File: config.mk
export PLATFORM = ihp-sg13g2
export DESIGN_NAME = serial_frame_receiver_flat
export DESIGN_NICKNAME = d
export VERILOG_FILES = /design/src/rtl/serial_link_pkg.sv /design/src/rtl/serial_frame_receiver_if.sv /design/src/rtl/serial_frame_receiver.sv /design/src/flat_wrapper.sv
export SDC_FILE = /design/constraint.sdc
export NUM_CORES = 1
export LEC_CHECK = 0
export ABC_AREA = 1
export BUFFER_PORTS_ARGS = -buffer_cell sg13g2_buf_4
export CAP_MARGIN = 0
export CORE_UTILIZATION = 40
export CTS_CLUSTER_DIAMETER = 50
export CTS_CLUSTER_SIZE = 4
export DETAILED_ROUTE_END_ITERATION = 16
export PLACE_DENSITY = 0.68
export SYNTH_ARGS = -nofsm -noshare
export SYNTH_HDL_FRONTEND = slang
export SYNTH_SLANG_ARGS = --single-unit
File: constraint.sdc
create_clock -name clk -period 1.1 [get_ports clk]
set_clock_uncertainty 0.05 [all_clocks]
set_input_delay 0.055 -clock clk [delete_from_list [all_inputs] [get_ports clk]]
set_output_delay 0.055 -clock clk [all_outputs]
set_load 0.01 [all_outputs]
File: src/rtl/serial_link_pkg.sv
// rtl/serial_link_pkg.sv - constants and state encoding shared by the serial frame link
package serial_link_pkg;

    localparam int FRAME_DATA_WIDTH = 40;

    typedef enum logic [1:0] {
        IDLE  = 2'd0,
        DATA  = 2'd1,
        GUARD = 2'd2
    } rx_state_t;

    localparam logic START_BIT  = 1'b1;
    localparam logic IDLE_LEVEL = 1'b0;

endpackage

File: src/rtl/serial_frame_receiver_if.sv
// rtl/serial_frame_receiver_if.sv - valid/ready word port of the serial frame receiver
interface serial_frame_receiver_if
    import serial_link_pkg::*;
#(
    parameter int DATA_WIDTH = FRAME_DATA_WIDTH
);

    logic [DATA_WIDTH-1:0] out_data;
    logic                  out_valid;
    logic                  out_ready;

    modport master (
        output out_data,
        output out_valid,
        input  out_ready
    );

    modport slave (
        input  out_data,
        input  out_valid,
        output out_ready
    );

endinterface

File: src/rtl/serial_frame_receiver.sv
// rtl/serial_frame_receiver.sv - single-wire frame deserialiser with one-entry output holding register (guard check: SERIAL_RX_GUARD_CHECK_EN)
module serial_frame_receiver
    import serial_link_pkg::*;
#(
    parameter int DATA_WIDTH = FRAME_DATA_WIDTH
) (
    input  logic                     clk,
    input  logic                     rst_n,
    input  logic                     sin,
    serial_frame_receiver_if.master  out_if,
    output logic                     overrun,
    output logic                     frame_error,
    output logic                     busy
);

    localparam int CNT_W = $clog2(DATA_WIDTH + 1);
    localparam logic [CNT_W-1:0] LAST_BIT = CNT_W'(DATA_WIDTH - 1);

    localparam logic [1:0] ST_IDLE  = IDLE;
    localparam logic [1:0] ST_DATA  = DATA;
`ifdef SERIAL_RX_GUARD_CHECK_EN
    localparam logic [1:0] ST_GUARD = GUARD;
`endif

    logic [1:0]            state_q, state_d;
    logic [CNT_W-1:0]      count_q, count_d;
    logic [DATA_WIDTH-1:0] shift_q, shift_d;
    logic [DATA_WIDTH-1:0] out_data_q, out_data_d;
    logic                  out_valid_q, out_valid_d;
    logic                  overrun_q, overrun_d;
    logic                  busy_q, busy_d;
    logic                  deliver;
    logic [DATA_WIDTH-1:0] word;
`ifdef SERIAL_RX_GUARD_CHECK_EN
    logic                  frame_error_q, frame_error_d;
`endif

    always_comb begin
        state_d     = state_q;
        count_d     = count_q;
        shift_d     = shift_q;
        out_data_d  = out_data_q;
        out_valid_d = out_valid_q;
        overrun_d   = 1'b0;
        deliver     = 1'b0;
        word        = shift_q;
`ifdef SERIAL_RX_GUARD_CHECK_EN
        frame_error_d = 1'b0;
`endif

        if (out_valid_q && out_if.out_ready) begin
            out_valid_d = 1'b0;
        end

        case (state_q)
            ST_IDLE: begin
                if (sin == START_BIT) begin
                    state_d = ST_DATA;
                    count_d = '0;
                end
            end
            ST_DATA: begin
                shift_d = {shift_q[DATA_WIDTH-2:0], sin};
                count_d = count_q + CNT_W'(1);
                if (count_q == LAST_BIT) begin
`ifdef SERIAL_RX_GUARD_CHECK_EN
                    state_d = ST_GUARD;
`else
                    // Deliver straight from the shifter so back-to-back frames keep up.
                    state_d = ST_IDLE;
                    deliver = 1'b1;
                    word    = shift_d;
`endif
                end
            end
`ifdef SERIAL_RX_GUARD_CHECK_EN
            ST_GUARD: begin
                // A high guard bit is an error, never a new start bit.
                state_d = ST_IDLE;
                if (sin == IDLE_LEVEL) begin
                    deliver = 1'b1;
                end else begin
                    frame_error_d = 1'b1;
                end
            end
`endif
            default: begin
                state_d = ST_IDLE;
            end
        endcase

        if (deliver) begin
            if (!out_valid_q || out_if.out_ready) begin
                out_data_d  = word;
                out_valid_d = 1'b1;
            end else begin
                overrun_d = 1'b1;
            end
        end

        busy_d = (state_d != ST_IDLE);
    end

    always_ff @(posedge clk or negedge rst_n) begin
        if (!rst_n) begin
            state_q     <= ST_IDLE;
            count_q     <= '0;
            shift_q     <= '0;
            out_data_q  <= '0;
            out_valid_q <= 1'b0;
            overrun_q   <= 1'b0;
            busy_q      <= 1'b0;
        end else begin
            state_q     <= state_d;
            count_q     <= count_d;
            shift_q     <= shift_d;
            out_data_q  <= out_data_d;
            out_valid_q <= out_valid_d;
            overrun_q   <= overrun_d;
            busy_q      <= busy_d;
        end
    end

`ifdef SERIAL_RX_GUARD_CHECK_EN
    always_ff @(posedge clk or negedge rst_n) begin
        if (!rst_n) begin
            frame_error_q <= 1'b0;
        end else begin
            frame_error_q <= frame_error_d;
        end
    end

    assign frame_error = frame_error_q;
`else
    assign frame_error = 1'b0;
`endif

    assign out_if.out_data  = out_data_q;
    assign out_if.out_valid = out_valid_q;
    assign overrun          = overrun_q;
    assign busy             = busy_q;

endmodule

File: src/flat_wrapper.sv
// flat-port wrapper written by rule: the top's interface ports become plain ports
module serial_frame_receiver_flat import serial_link_pkg::*;
#(
    parameter int DATA_WIDTH = FRAME_DATA_WIDTH
)
  (clk, rst_n, sin, overrun, frame_error, busy, out_if_out_data, out_if_out_valid, out_if_out_ready);
  serial_frame_receiver_if #(.DATA_WIDTH(DATA_WIDTH)) out_if_i ();
  input  logic clk;
  input  logic rst_n;
  input  logic sin;
  output logic overrun;
  output logic frame_error;
  output logic busy;
  output wire logic [$bits(out_if_i.out_data)-1:0] out_if_out_data;
  output wire logic [$bits(out_if_i.out_valid)-1:0] out_if_out_valid;
  input wire logic [$bits(out_if_i.out_ready)-1:0] out_if_out_ready;
  assign out_if_out_data = out_if_i.out_data;
  assign out_if_out_valid = out_if_i.out_valid;
  assign out_if_i.out_ready = out_if_out_ready;
  serial_frame_receiver #(.DATA_WIDTH(DATA_WIDTH)) u_core (.clk(clk), .rst_n(rst_n), .sin(sin), .out_if(out_if_i), .overrun(overrun), .frame_error(frame_error), .busy(busy));
endmodule
# Word-level counts from Yosys, hierarchy flattened
# Index checks and enable logic that the tools add are counted.
[totals] wordCells=33 output_inout_bits=44 register_bits=91 in_bits=4
[op_classes] n_reduce_logical=8 addsub=1 n_eq_ne=3 muxes=14
[op_table] cell="$mux 40" n=2
[op_table] cell="$pmux 6 s2" n=1
[op_table] cell="$mux 1" n=7
[op_table] cell="$add 6x1->6 const B" n=1
[op_table] cell="$eq 6x6->1 const B" n=1
[op_table] cell="$mux 6" n=1
[op_table] cell="$mux 2" n=2
[op_table] cell="$pmux 2 s2" n=1
[op_table] cell="$reduce_and 2->1" n=2
[op_table] cell="$reduce_bool 2->1" n=2
[op_table] cell="$eq 2x1->1 const B" n=1
[op_table] cell="$logic_not 2->1" n=1
[op_table] cell="$ne 2x2->1 const B" n=1
[op_table] cell="$logic_and 1x1->1" n=1
[op_table] cell="$logic_not 1->1" n=1
[op_table] cell="$logic_or 1x1->1" n=1

# Longest topological paths before layout
# Gate-level depths: netlist of run 1.
[depth] ltp_word=4 ltp_mapped=8 depth_no_buf=7

# Worst setup path before layout of run 1
# OpenSTA, ideal clock, no wires.
[synth_timing] path_type="flip-flop to flip-flop" startpoint="reg u_core.state_q[0]" endpoint="reg u_core.out_data_q[0], in the netlist u_core.out_if.out_data[0]" path_stages_with_launch=8 required_time_ns=0.924 arrival_time_ns=0.780 setup_ns=0.126 path_slack_ns=0.143 n_path_buf=3 synth_period_minus_slack_ns=0.957 path_cell_list="dfrbpq_1 -> buf_8 -> nand2_1 -> nor2_2 -> nand3_1 -> buf_4 -> buf_8 -> o21ai_1"
[synth_between] elab_chain_cells=3 word_cells_on_any_way=4 classes_between="eq/ne: 1; mux: 2; reduce/logical: 1"
[synth_rtl] element="start: declaration" line="serial_frame_receiver.sv:25" rtl="logic [1:0] state_q, state_d;"
[synth_rtl] element="start signal: assignment" line="serial_frame_receiver.sv:114" rtl="state_q <= state_d;"
[synth_rtl] element="$eq 2x1->1 *" line="serial_frame_receiver.sv:55" rtl="case (state_q)"
[synth_rtl] element="$mux 1" line="serial_frame_receiver.sv:55"
[synth_rtl] element="$reduce_and 2->1 (no source line)"
[synth_rtl] element="end signal: assignment" line="serial_frame_receiver.sv:117" rtl="out_data_q <= out_data_d;"
[synth_rtl] element="end: declaration" line="serial_frame_receiver.sv:28" rtl="logic [DATA_WIDTH-1:0] out_data_q, out_data_d;"
# Mark *: on every way between the ends. The rest lies on a longest branch, timed or not.
# A chain may end at the register's enable or synchronous reset.

# Final worst setup path of run 1
[layout_timing] startpoint="reg u_core.count_q[4]" endpoint="reg u_core.out_data_q[5], in the netlist u_core.out_if.out_data[5]"
[layout_between] elab_chain_cells=4 word_cells_on_any_way=6 classes_between="eq/ne: 1; mux: 4; reduce/logical: 1"
[layout_rtl] element="start: declaration" line="serial_frame_receiver.sv:26" rtl="logic [CNT_W-1:0] count_q, count_d;"
[layout_rtl] element="start signal: assignment" line="serial_frame_receiver.sv:115" rtl="count_q <= count_d;"
[layout_rtl] element="$eq 6x6->1 *" line="serial_frame_receiver.sv:65" rtl="if (count_q == LAST_BIT) begin"
[layout_rtl] element="$mux 1" line="serial_frame_receiver.sv:65"
[layout_rtl] element="$mux 1" line="serial_frame_receiver.sv:55"
[layout_rtl] element="$reduce_and 2->1 (no source line)"
# Marked as above.

==> results of run 1 <==
==> metal layers <==
layer | track usage (%) | vias up | wire length (um)
Metal1 | - | 1383 | -
Metal2 | 12.7 | 1060 | 5390
Metal3 | 8.41 | 16 | 4090
Metal4 | 0.0865 | 0 | 63
Metal5 | 0 | - | 0
==> cells by family after synthesis <==
kind of cell	count (synthesis)
buf+inv	66
other cells	1
simple gates	104
flops	88
compound gates	87
==> layout by cell type, fill, tap and decap left out, types with 2 or more instances in the layout <==
cell,n
buf_1,34
nand3_1,2
buf_4,49
a21oi_1,4
o21ai_1,83
dlygate4sd3_1,3
nand2_1,89
nand2_2,3
buf_8,18
dfrbpq_1,85
dfrbpq_2,3
inv_1,52
inv_2,2
buf_2,18
nor2_1,5
==> Yosys cell counts <==
cell type	instances	share of area, %
nand2_1	91	10
dfrbpq_1	88	67
o21ai_1	83	12
inv_1	46	3.9
buf_1	10	1.1
buf_8	9	3.3
nor2_1	5	0.56
a21oi_1	4	0.56
nand3_1	2	0.28
buf_4	1	0.23
nand2_2	1	0.17
nand2b_1	1	0.14
nand3b_1	1	0.20
nor2_2	1	0.17
nor2b_1	1	0.14
nor2b_2	1	0.20
tielo	1	0.11
==> cell type report <==
class | instances | area, sq um | area share, %
multi-input cells | 191 | 1580 | 20.1
clock inverters | 8 | 43.5 | 0.556
repair buffers | 106 | 1250 | 15.9
inverters | 46 | 254 | 3.24
clock buffers | 17 | 392 | 5.00
tie cells | 1 | 7.26 | 0.0926
flip-flops and latches | 88 | 4320 | 55.1
==> critical path: cells and delay by family, from the launching register on <==
family | cells | cell delay [ps]
buffers and inverters | 4 | 350
and+or+nand+nor | 3 | 250
DFF | 1 | 180
AOI/OAI and AO/OA | 1 | 90
==> repair_timing <==
| item | 4_1_cts | 5_1_grt |
|---|---|---|
| hold buffers | 3 | 0 |
| setup buffers | 0 | 1 |
| pin swaps | 0 | 2 |
| endpoints found under the setup margin | 6 | 53 |
| resized for setup | 5 | 14 |
| hold endpoints to repair | 8 | 0 |
==> state kept, by name, summed over array words and instances (netlist names) <==
name / cells
u_core.overrun: 1
u_core.count_q: 6
u_core.out_if.out_valid: 1
u_core.state_q: 1
u_core.shift_q: 39
u_core.out_if.out_data: 40
==> metrics by stage <==
| stage | setup WS, ps | power, mW | cell area [sq um] |
|---|---|---|---|
| 2_1_floorplan | 143 | 7.65 | 6440 |
| 3_3_place_gp | 47.6 | 8.65 | 7280 |
| 3_5_place_dp | -40.2 | 8.74 | 7280 |
| 4_1_cts | 8.73 | 10.7 | 7770 |
| 5_1_grt | -11.2 | 11.2 | 7840 |
| 6_report | 51.0 | 10.6 | 7840 |
==> final timing paths <==
| kind | cells after the start | end | from |
|---|---|---|---|
| setup reg to reg | 8 | u_core.out_if.out_data[5] | u_core.count_q[4] |
| min in group asynchronous | 2 | u_core.shift_q[14] | rst_n |
| hold / removal | 4 | u_core.shift_q[0] | sin |
| setup / recovery | 8 | u_core.out_if.out_data[5] | u_core.count_q[4] |
| max in group asynchronous | 4 | u_core.out_if.out_data[33] | rst_n |
| hold reg to reg | 2 | u_core.out_if.out_data[20] | u_core.out_if.out_data[20] |
==> power by group through the flow <==
stage | Combinational (mW) | Sequential, mW | Clock [mW]
6_report | 2.15 | 6.55 | 1.91
5_1_grt | 2.44 | 6.65 | 2.09
4_1_cts | 2.17 | 6.55 | 1.95
3_5_place_dp | 2.14 | 6.60 | 0
3_3_place_gp | 2.08 | 6.57 | 0
2_1_floorplan | 1.05 | 6.60 | 0
==> flow_metrics.tcl, run 1 <==
set metrics [dict create \
    yosysUniqueCellTypes 17 \
    first_iter_violations 126 \
    postSynthAreaPerCell_sq_um 18.6 \
    clock_latency_ps 330 \
    port_buffers 46 \
    synth_simple_gate_area_share_pct 12.1 \
    comb_power_share_pct 20.2 \
    max_stage_delay_ps 180 \
    start_util_pct 40.9 \
    violations "fanout limit" \
    p_switching_mw 2.32 \
    p_seq_share_pct 61.8 \
    drv_slew 0 \
    drc_errors 0 \
    grt_usage_pct 5.18 \
    cts_root_buffer "buf_4" \
    antenna_found_initial 0 \
    max_freq_ghz 0.953 \
    synth_nets 350 \
    pin_count 48 \
    drv_fanout 1 \
    synthMuxAreaShare_pct 0 \
    ys_seq_area_share_pct 67.0 \
    die-area_sq_um 26200 \
    swShare_pct 21.9 \
    yosys_warnings 1 \
    synth_compound_area_share_pct 12.3 \
    grt_max_degree 17 \
    synth-xor-area-share_pct 0 \
    via_per_inst 5.38 \
    max_cap_viol_count 0 \
    min_path_type "input port to register" \
    cts_max_level 4 \
    final_nets 455 \
    core_area_sq_um 15700 \
    cts_made_buffers 17 \
    rows 33 \
    cts_tree "built" \
    critPathCaptureType "register" \
    synth.cell_area_sq_um 6440 \
    setup-tns-final_ps 0 \
    max-slew-margin-rel_pct 92.4 \
    peakVddDrop_uv 23800 \
    p_int_mw 8.29 \
    reg2reg_slack_ps 50 \
    clk_pin_slew_ps 30 \
    dp.cells 428 \
    syn-instance-count 346 \
    ant_nets 0 \
    dp_hpwl_um 7250 \
    diodes 0 \
    pwr-share-clk_pct 18.0 \
    overflow 0 \
    place.gp.congestion 0.456 \
    tightest_slew_ps 191 \
    startpoint_type "register" \
    crit_fanout 8 \
    drt-total-wl_um 9550 \
    finalCritPeriodShare_pct 95.4 \
    cts.sink_count 88 \
    crit_chain "inv_2, nand2_2, nor2_2, nand3_1, buf_8, buf_4, buf_2, o21ai_1" \
    crit_type "register to register" \
    clk_path_buf_depth 2 \
    drt_pass1_iterations 4 \
    post_route_cells_drive_above_1_share_pct 21.0 \
    vias 2459 \
    setup_viol 0 \
    crit_slowest_cell "dfrbpq_1" \
    status "complete, but fails checks" \
    worst_hold_slack_ps 232 \
    grt_pass1_vias 2625 \
    hold_viol_final 0 \
    powerDensity_nw_per_um2 1350 \
    crit_arrival_ps 1200 \
    area_growth_pct 21.8 \
    fill_cells 901 \
    min_period_ps 1050 \
    leakage_nw 545 \
    ys_ff_latch 88 \
    tap_cells 0 \
    finish.utilization_pct 49.8 \
    synth_comb_area_leader "compound AO/OA/AOI/OAI gates" \
    grt_pass1_wl_um 15600 \
    crit_required_ps 1250 \
    die_h_um 162 \
    wl_per_cell_um 20.9 \
    instances_no_fill 457 \
    die_width_um 162 \
]
(Power assumes the default switching activity.)
==> run 2, diff against run 1 <==
- ABC_AREA: 1 -> default
==> flow_metrics.tcl, run 2 <==
set metrics [dict create \
    crit_arrival_ps 1230 \
    via_per_inst 5.73 \
    setup_viol 0 \
    antenna_found_initial 0 \
    drc_errors 0 \
    cp_top_family "buffers and inverters" \
    ys_seq_area_share_pct 69.2 \
    synth.area.top_cells "dfrbpq_1 (69%), mux2_1 (23%), buf_8 (1.5%), xor2_1 (0.93%), nand2_1 (0.82%)" \
    wirelength_metal2_um 4900 \
    drv_fanout 1 \
    synth_nets 217 \
    p_seq_share_pct 59.6 \
    critPathCaptureType "register" \
    crit_fanout 8 \
    peakVddDrop_uv 20100 \
    p_total_mw 11.7 \
    tap_cells 0 \
    crit_buf_inv 3 \
    p_int_mw 9.40 \
    rows 32 \
    dp.cells 289 \
    powerDensity_nw_per_um2 1500 \
    crit_chain "nand2b_1, nor4_2, buf_2, buf_8, buf_1, mux2_1" \
    cts_tree "built" \
    grt_max_degree 17 \
    wl_metal4_um 21 \
    cts_made_buffers 17 \
    grt_usage_pct 5.05 \
    die-area_sq_um 25500 \
    startpoint_type "register" \
    reg2reg_slack_ps 40 \
    synth_commonest_cells "dfrbpq_1 (88), mux2_1 (79), nand2_1 (7)" \
    yosys_warnings 1 \
    die_h_um 160 \
    wl_per_cell_um 27.0 \
    rr_endpoint "u_core.out_if.out_data[35]" \
    min_path_type "input port to asynchronous set/reset pin" \
    clk_path_buf_depth 2 \
    r2r-start "u_core.count_q[4]" \
    final_common_cell "dfrbpq_1" \
    max_freq_ghz 0.940 \
    postSynthAreaPerCell_sq_um 29.2 \
    first_iter_violations 99 \
    clock_latency_ps 330 \
    drv_slew 0 \
    ys_ff_latch 88 \
    drt-total-wl_um 8870 \
    worstRegToRegCells 6 \
    pwr-share-clk_pct 16.3 \
    max_cap_viol_count 0 \
    crit_slowest_cell "dfrbpq_1" \
    crit_end "u_core.out_if.out_data[35]" \
    yosysTopAreaCell "dfrbpq_1" \
    cts.sink_count 88 \
    grt_pass1_vias 2184 \
    leakage_nw 518 \
    final_cell_mix "dfrbpq_1 (84), mux2_1 (79), buf_4 (47)" \
    diodes 0 \
    cts_max_level 4 \
    crit_type "register to register" \
    synth.cell_area_sq_um 6230 \
    min_period_ps 1060 \
    ant_nets 0 \
    ys.flop_type "dfrbpq_1" \
    wl_metal3_um 3950 \
    post_route_cells_drive_above_1_share_pct 27.1 \
    yosysUniqueCellTypes 19 \
    area_growth_pct 25.4 \
    max-slew-margin-rel_pct 89.2 \
    die_width_um 160 \
    crit_required_ps 1270 \
    cp.depth 6 \
    clk_pin_slew_ps 30 \
    pin_count 48 \
    largest_reg_flops 40 \
    drt_pass1_iterations 4 \
    status "complete, but fails checks" \
    start_util_pct 41.4 \
    synthMostInstantiatedCell "dfrbpq_1" \
    place.gp.congestion 0.479 \
    final_nets 327 \
    vias 1885 \
    max_stage_delay_ps 180 \
    cp-startpoint "u_core.count_q[4]" \
    syn-instance-count 213 \
    cts_root_buffer "buf_4" \
    instances_no_fill 329 \
    core_area_sq_um 15000 \
    comb_power_share_pct 24.1 \
    swShare_pct 19.9 \
    rsz0062_at_grt "yes" \
    dp_hpwl_um 6350 \
    grt_pass1_wl_um 14400 \
    finalCritPeriodShare_pct 96.7 \
    overflow 0 \
    p_switching_mw 2.33 \
    synth_top_area_share_pct 69.2 \
    violations "fanout limit" \
    tightest_slew_ps 270 \
    port_buffers 46 \
    hold_viol_final 0 \
]
-- run 2: cell types whose count changed in the layout (fill, tap and decap cells not counted), sizes merged, moves of 2 or more --
cell	previous run	this run
xor2	0	4
o21ai	83	5
nand2b	1	3
nor2	6	3
nand2	92	7
inv	54	10
or3	0	2
buf	120	115
mux2	0	79
a21oi	4	0
-- run 2: what timing repair did --
item / CTS / global route
pin swaps: 2 / 2
hold buffers: 3 / 0
resized for setup: 7 / 6
cloned: 0 / 0
endpoints found under the hold margin: 16 / 0
setup buffers: 5 / 7
endpoints found under the setup margin: 46 / 47
-- run 2: metrics by stage --
stage               hold slack [ps]  util (%)  TNS, ps  setup WS, ps  cell area (sq um)
finish                          257      52.0        0          36.1               7810
CTS                             244      51.3        0          3.01               7710
global placement                209      47.5     -164         -26.1               7150
floorplan                       102         -    -2370         -59.2               6230
detailed placement              220      47.5    -1640         -61.1               7150
global route                    244      52.0     -712         -34.7               7810
-- run 2: how the worst min path moves through the flow --
stage	start	end	slack (ps)	cells after the start
4_1_cts	out_if_out_ready	u_core.overrun	240	4
2_1_floorplan	rst_n	u_core.count_q[3]	100	0
5_1_grt	sin	u_core.out_if.out_data[0]	240	3
6_report	rst_n	u_core.out_if.out_data[34]	260	2
3_5_place_dp	sin	u_core.shift_q[0]	220	2
3_3_place_gp	out_if_out_ready	u_core.overrun	210	3
-- run 2: layout make-up --
cell class | count | area [sq um]
Multi-Input combinational cell | 112 | 1770
Clock buffer | 17 | 392
Inverter | 2 | 10.9
Sequential cell | 88 | 4320
Tie cell | 1 | 7.26
Clock inverter | 8 | 43.5
Fill cell | 792 | 7220
Timing Repair Buffer | 101 | 1270
-- run 2: cells by family (layout without fill, tap and decap cells) --
family                    after synthesis  after routing  share of synthesized area [%]
muxes                                  79             79                           23.0
xor gates and xnor gates                4              4                          0.932
buffers and inverters                  12            128                           2.39
AOI/OAI and AO/OA                       6              6                          0.902
DFF                                    88             88                           69.2
and+or+nand+nor                        23             23                           3.44
other                                   1              1                          0.117
-- run 2: power by group through the flow --
stage | registers (mW) | clock network (mW) | logic, mW
3_3_place_gp | 7.02 | 0 | 2.71
4_1_cts | 7.03 | 1.96 | 2.82
2_1_floorplan | 7.00 | 0 | 1.49
3_5_place_dp | 7.06 | 0 | 2.75
5_1_grt | 7.16 | 2.09 | 3.09
6_report | 6.99 | 1.91 | 2.83
-- run 2: per-layer routing --
metal | global-route usage, % | part of all wire (%)
Metal3 | 8.07 | 44
Metal2 | 12.7 | 55
Metal4 | 0 | 0.24
Metal5 | 0 | 0
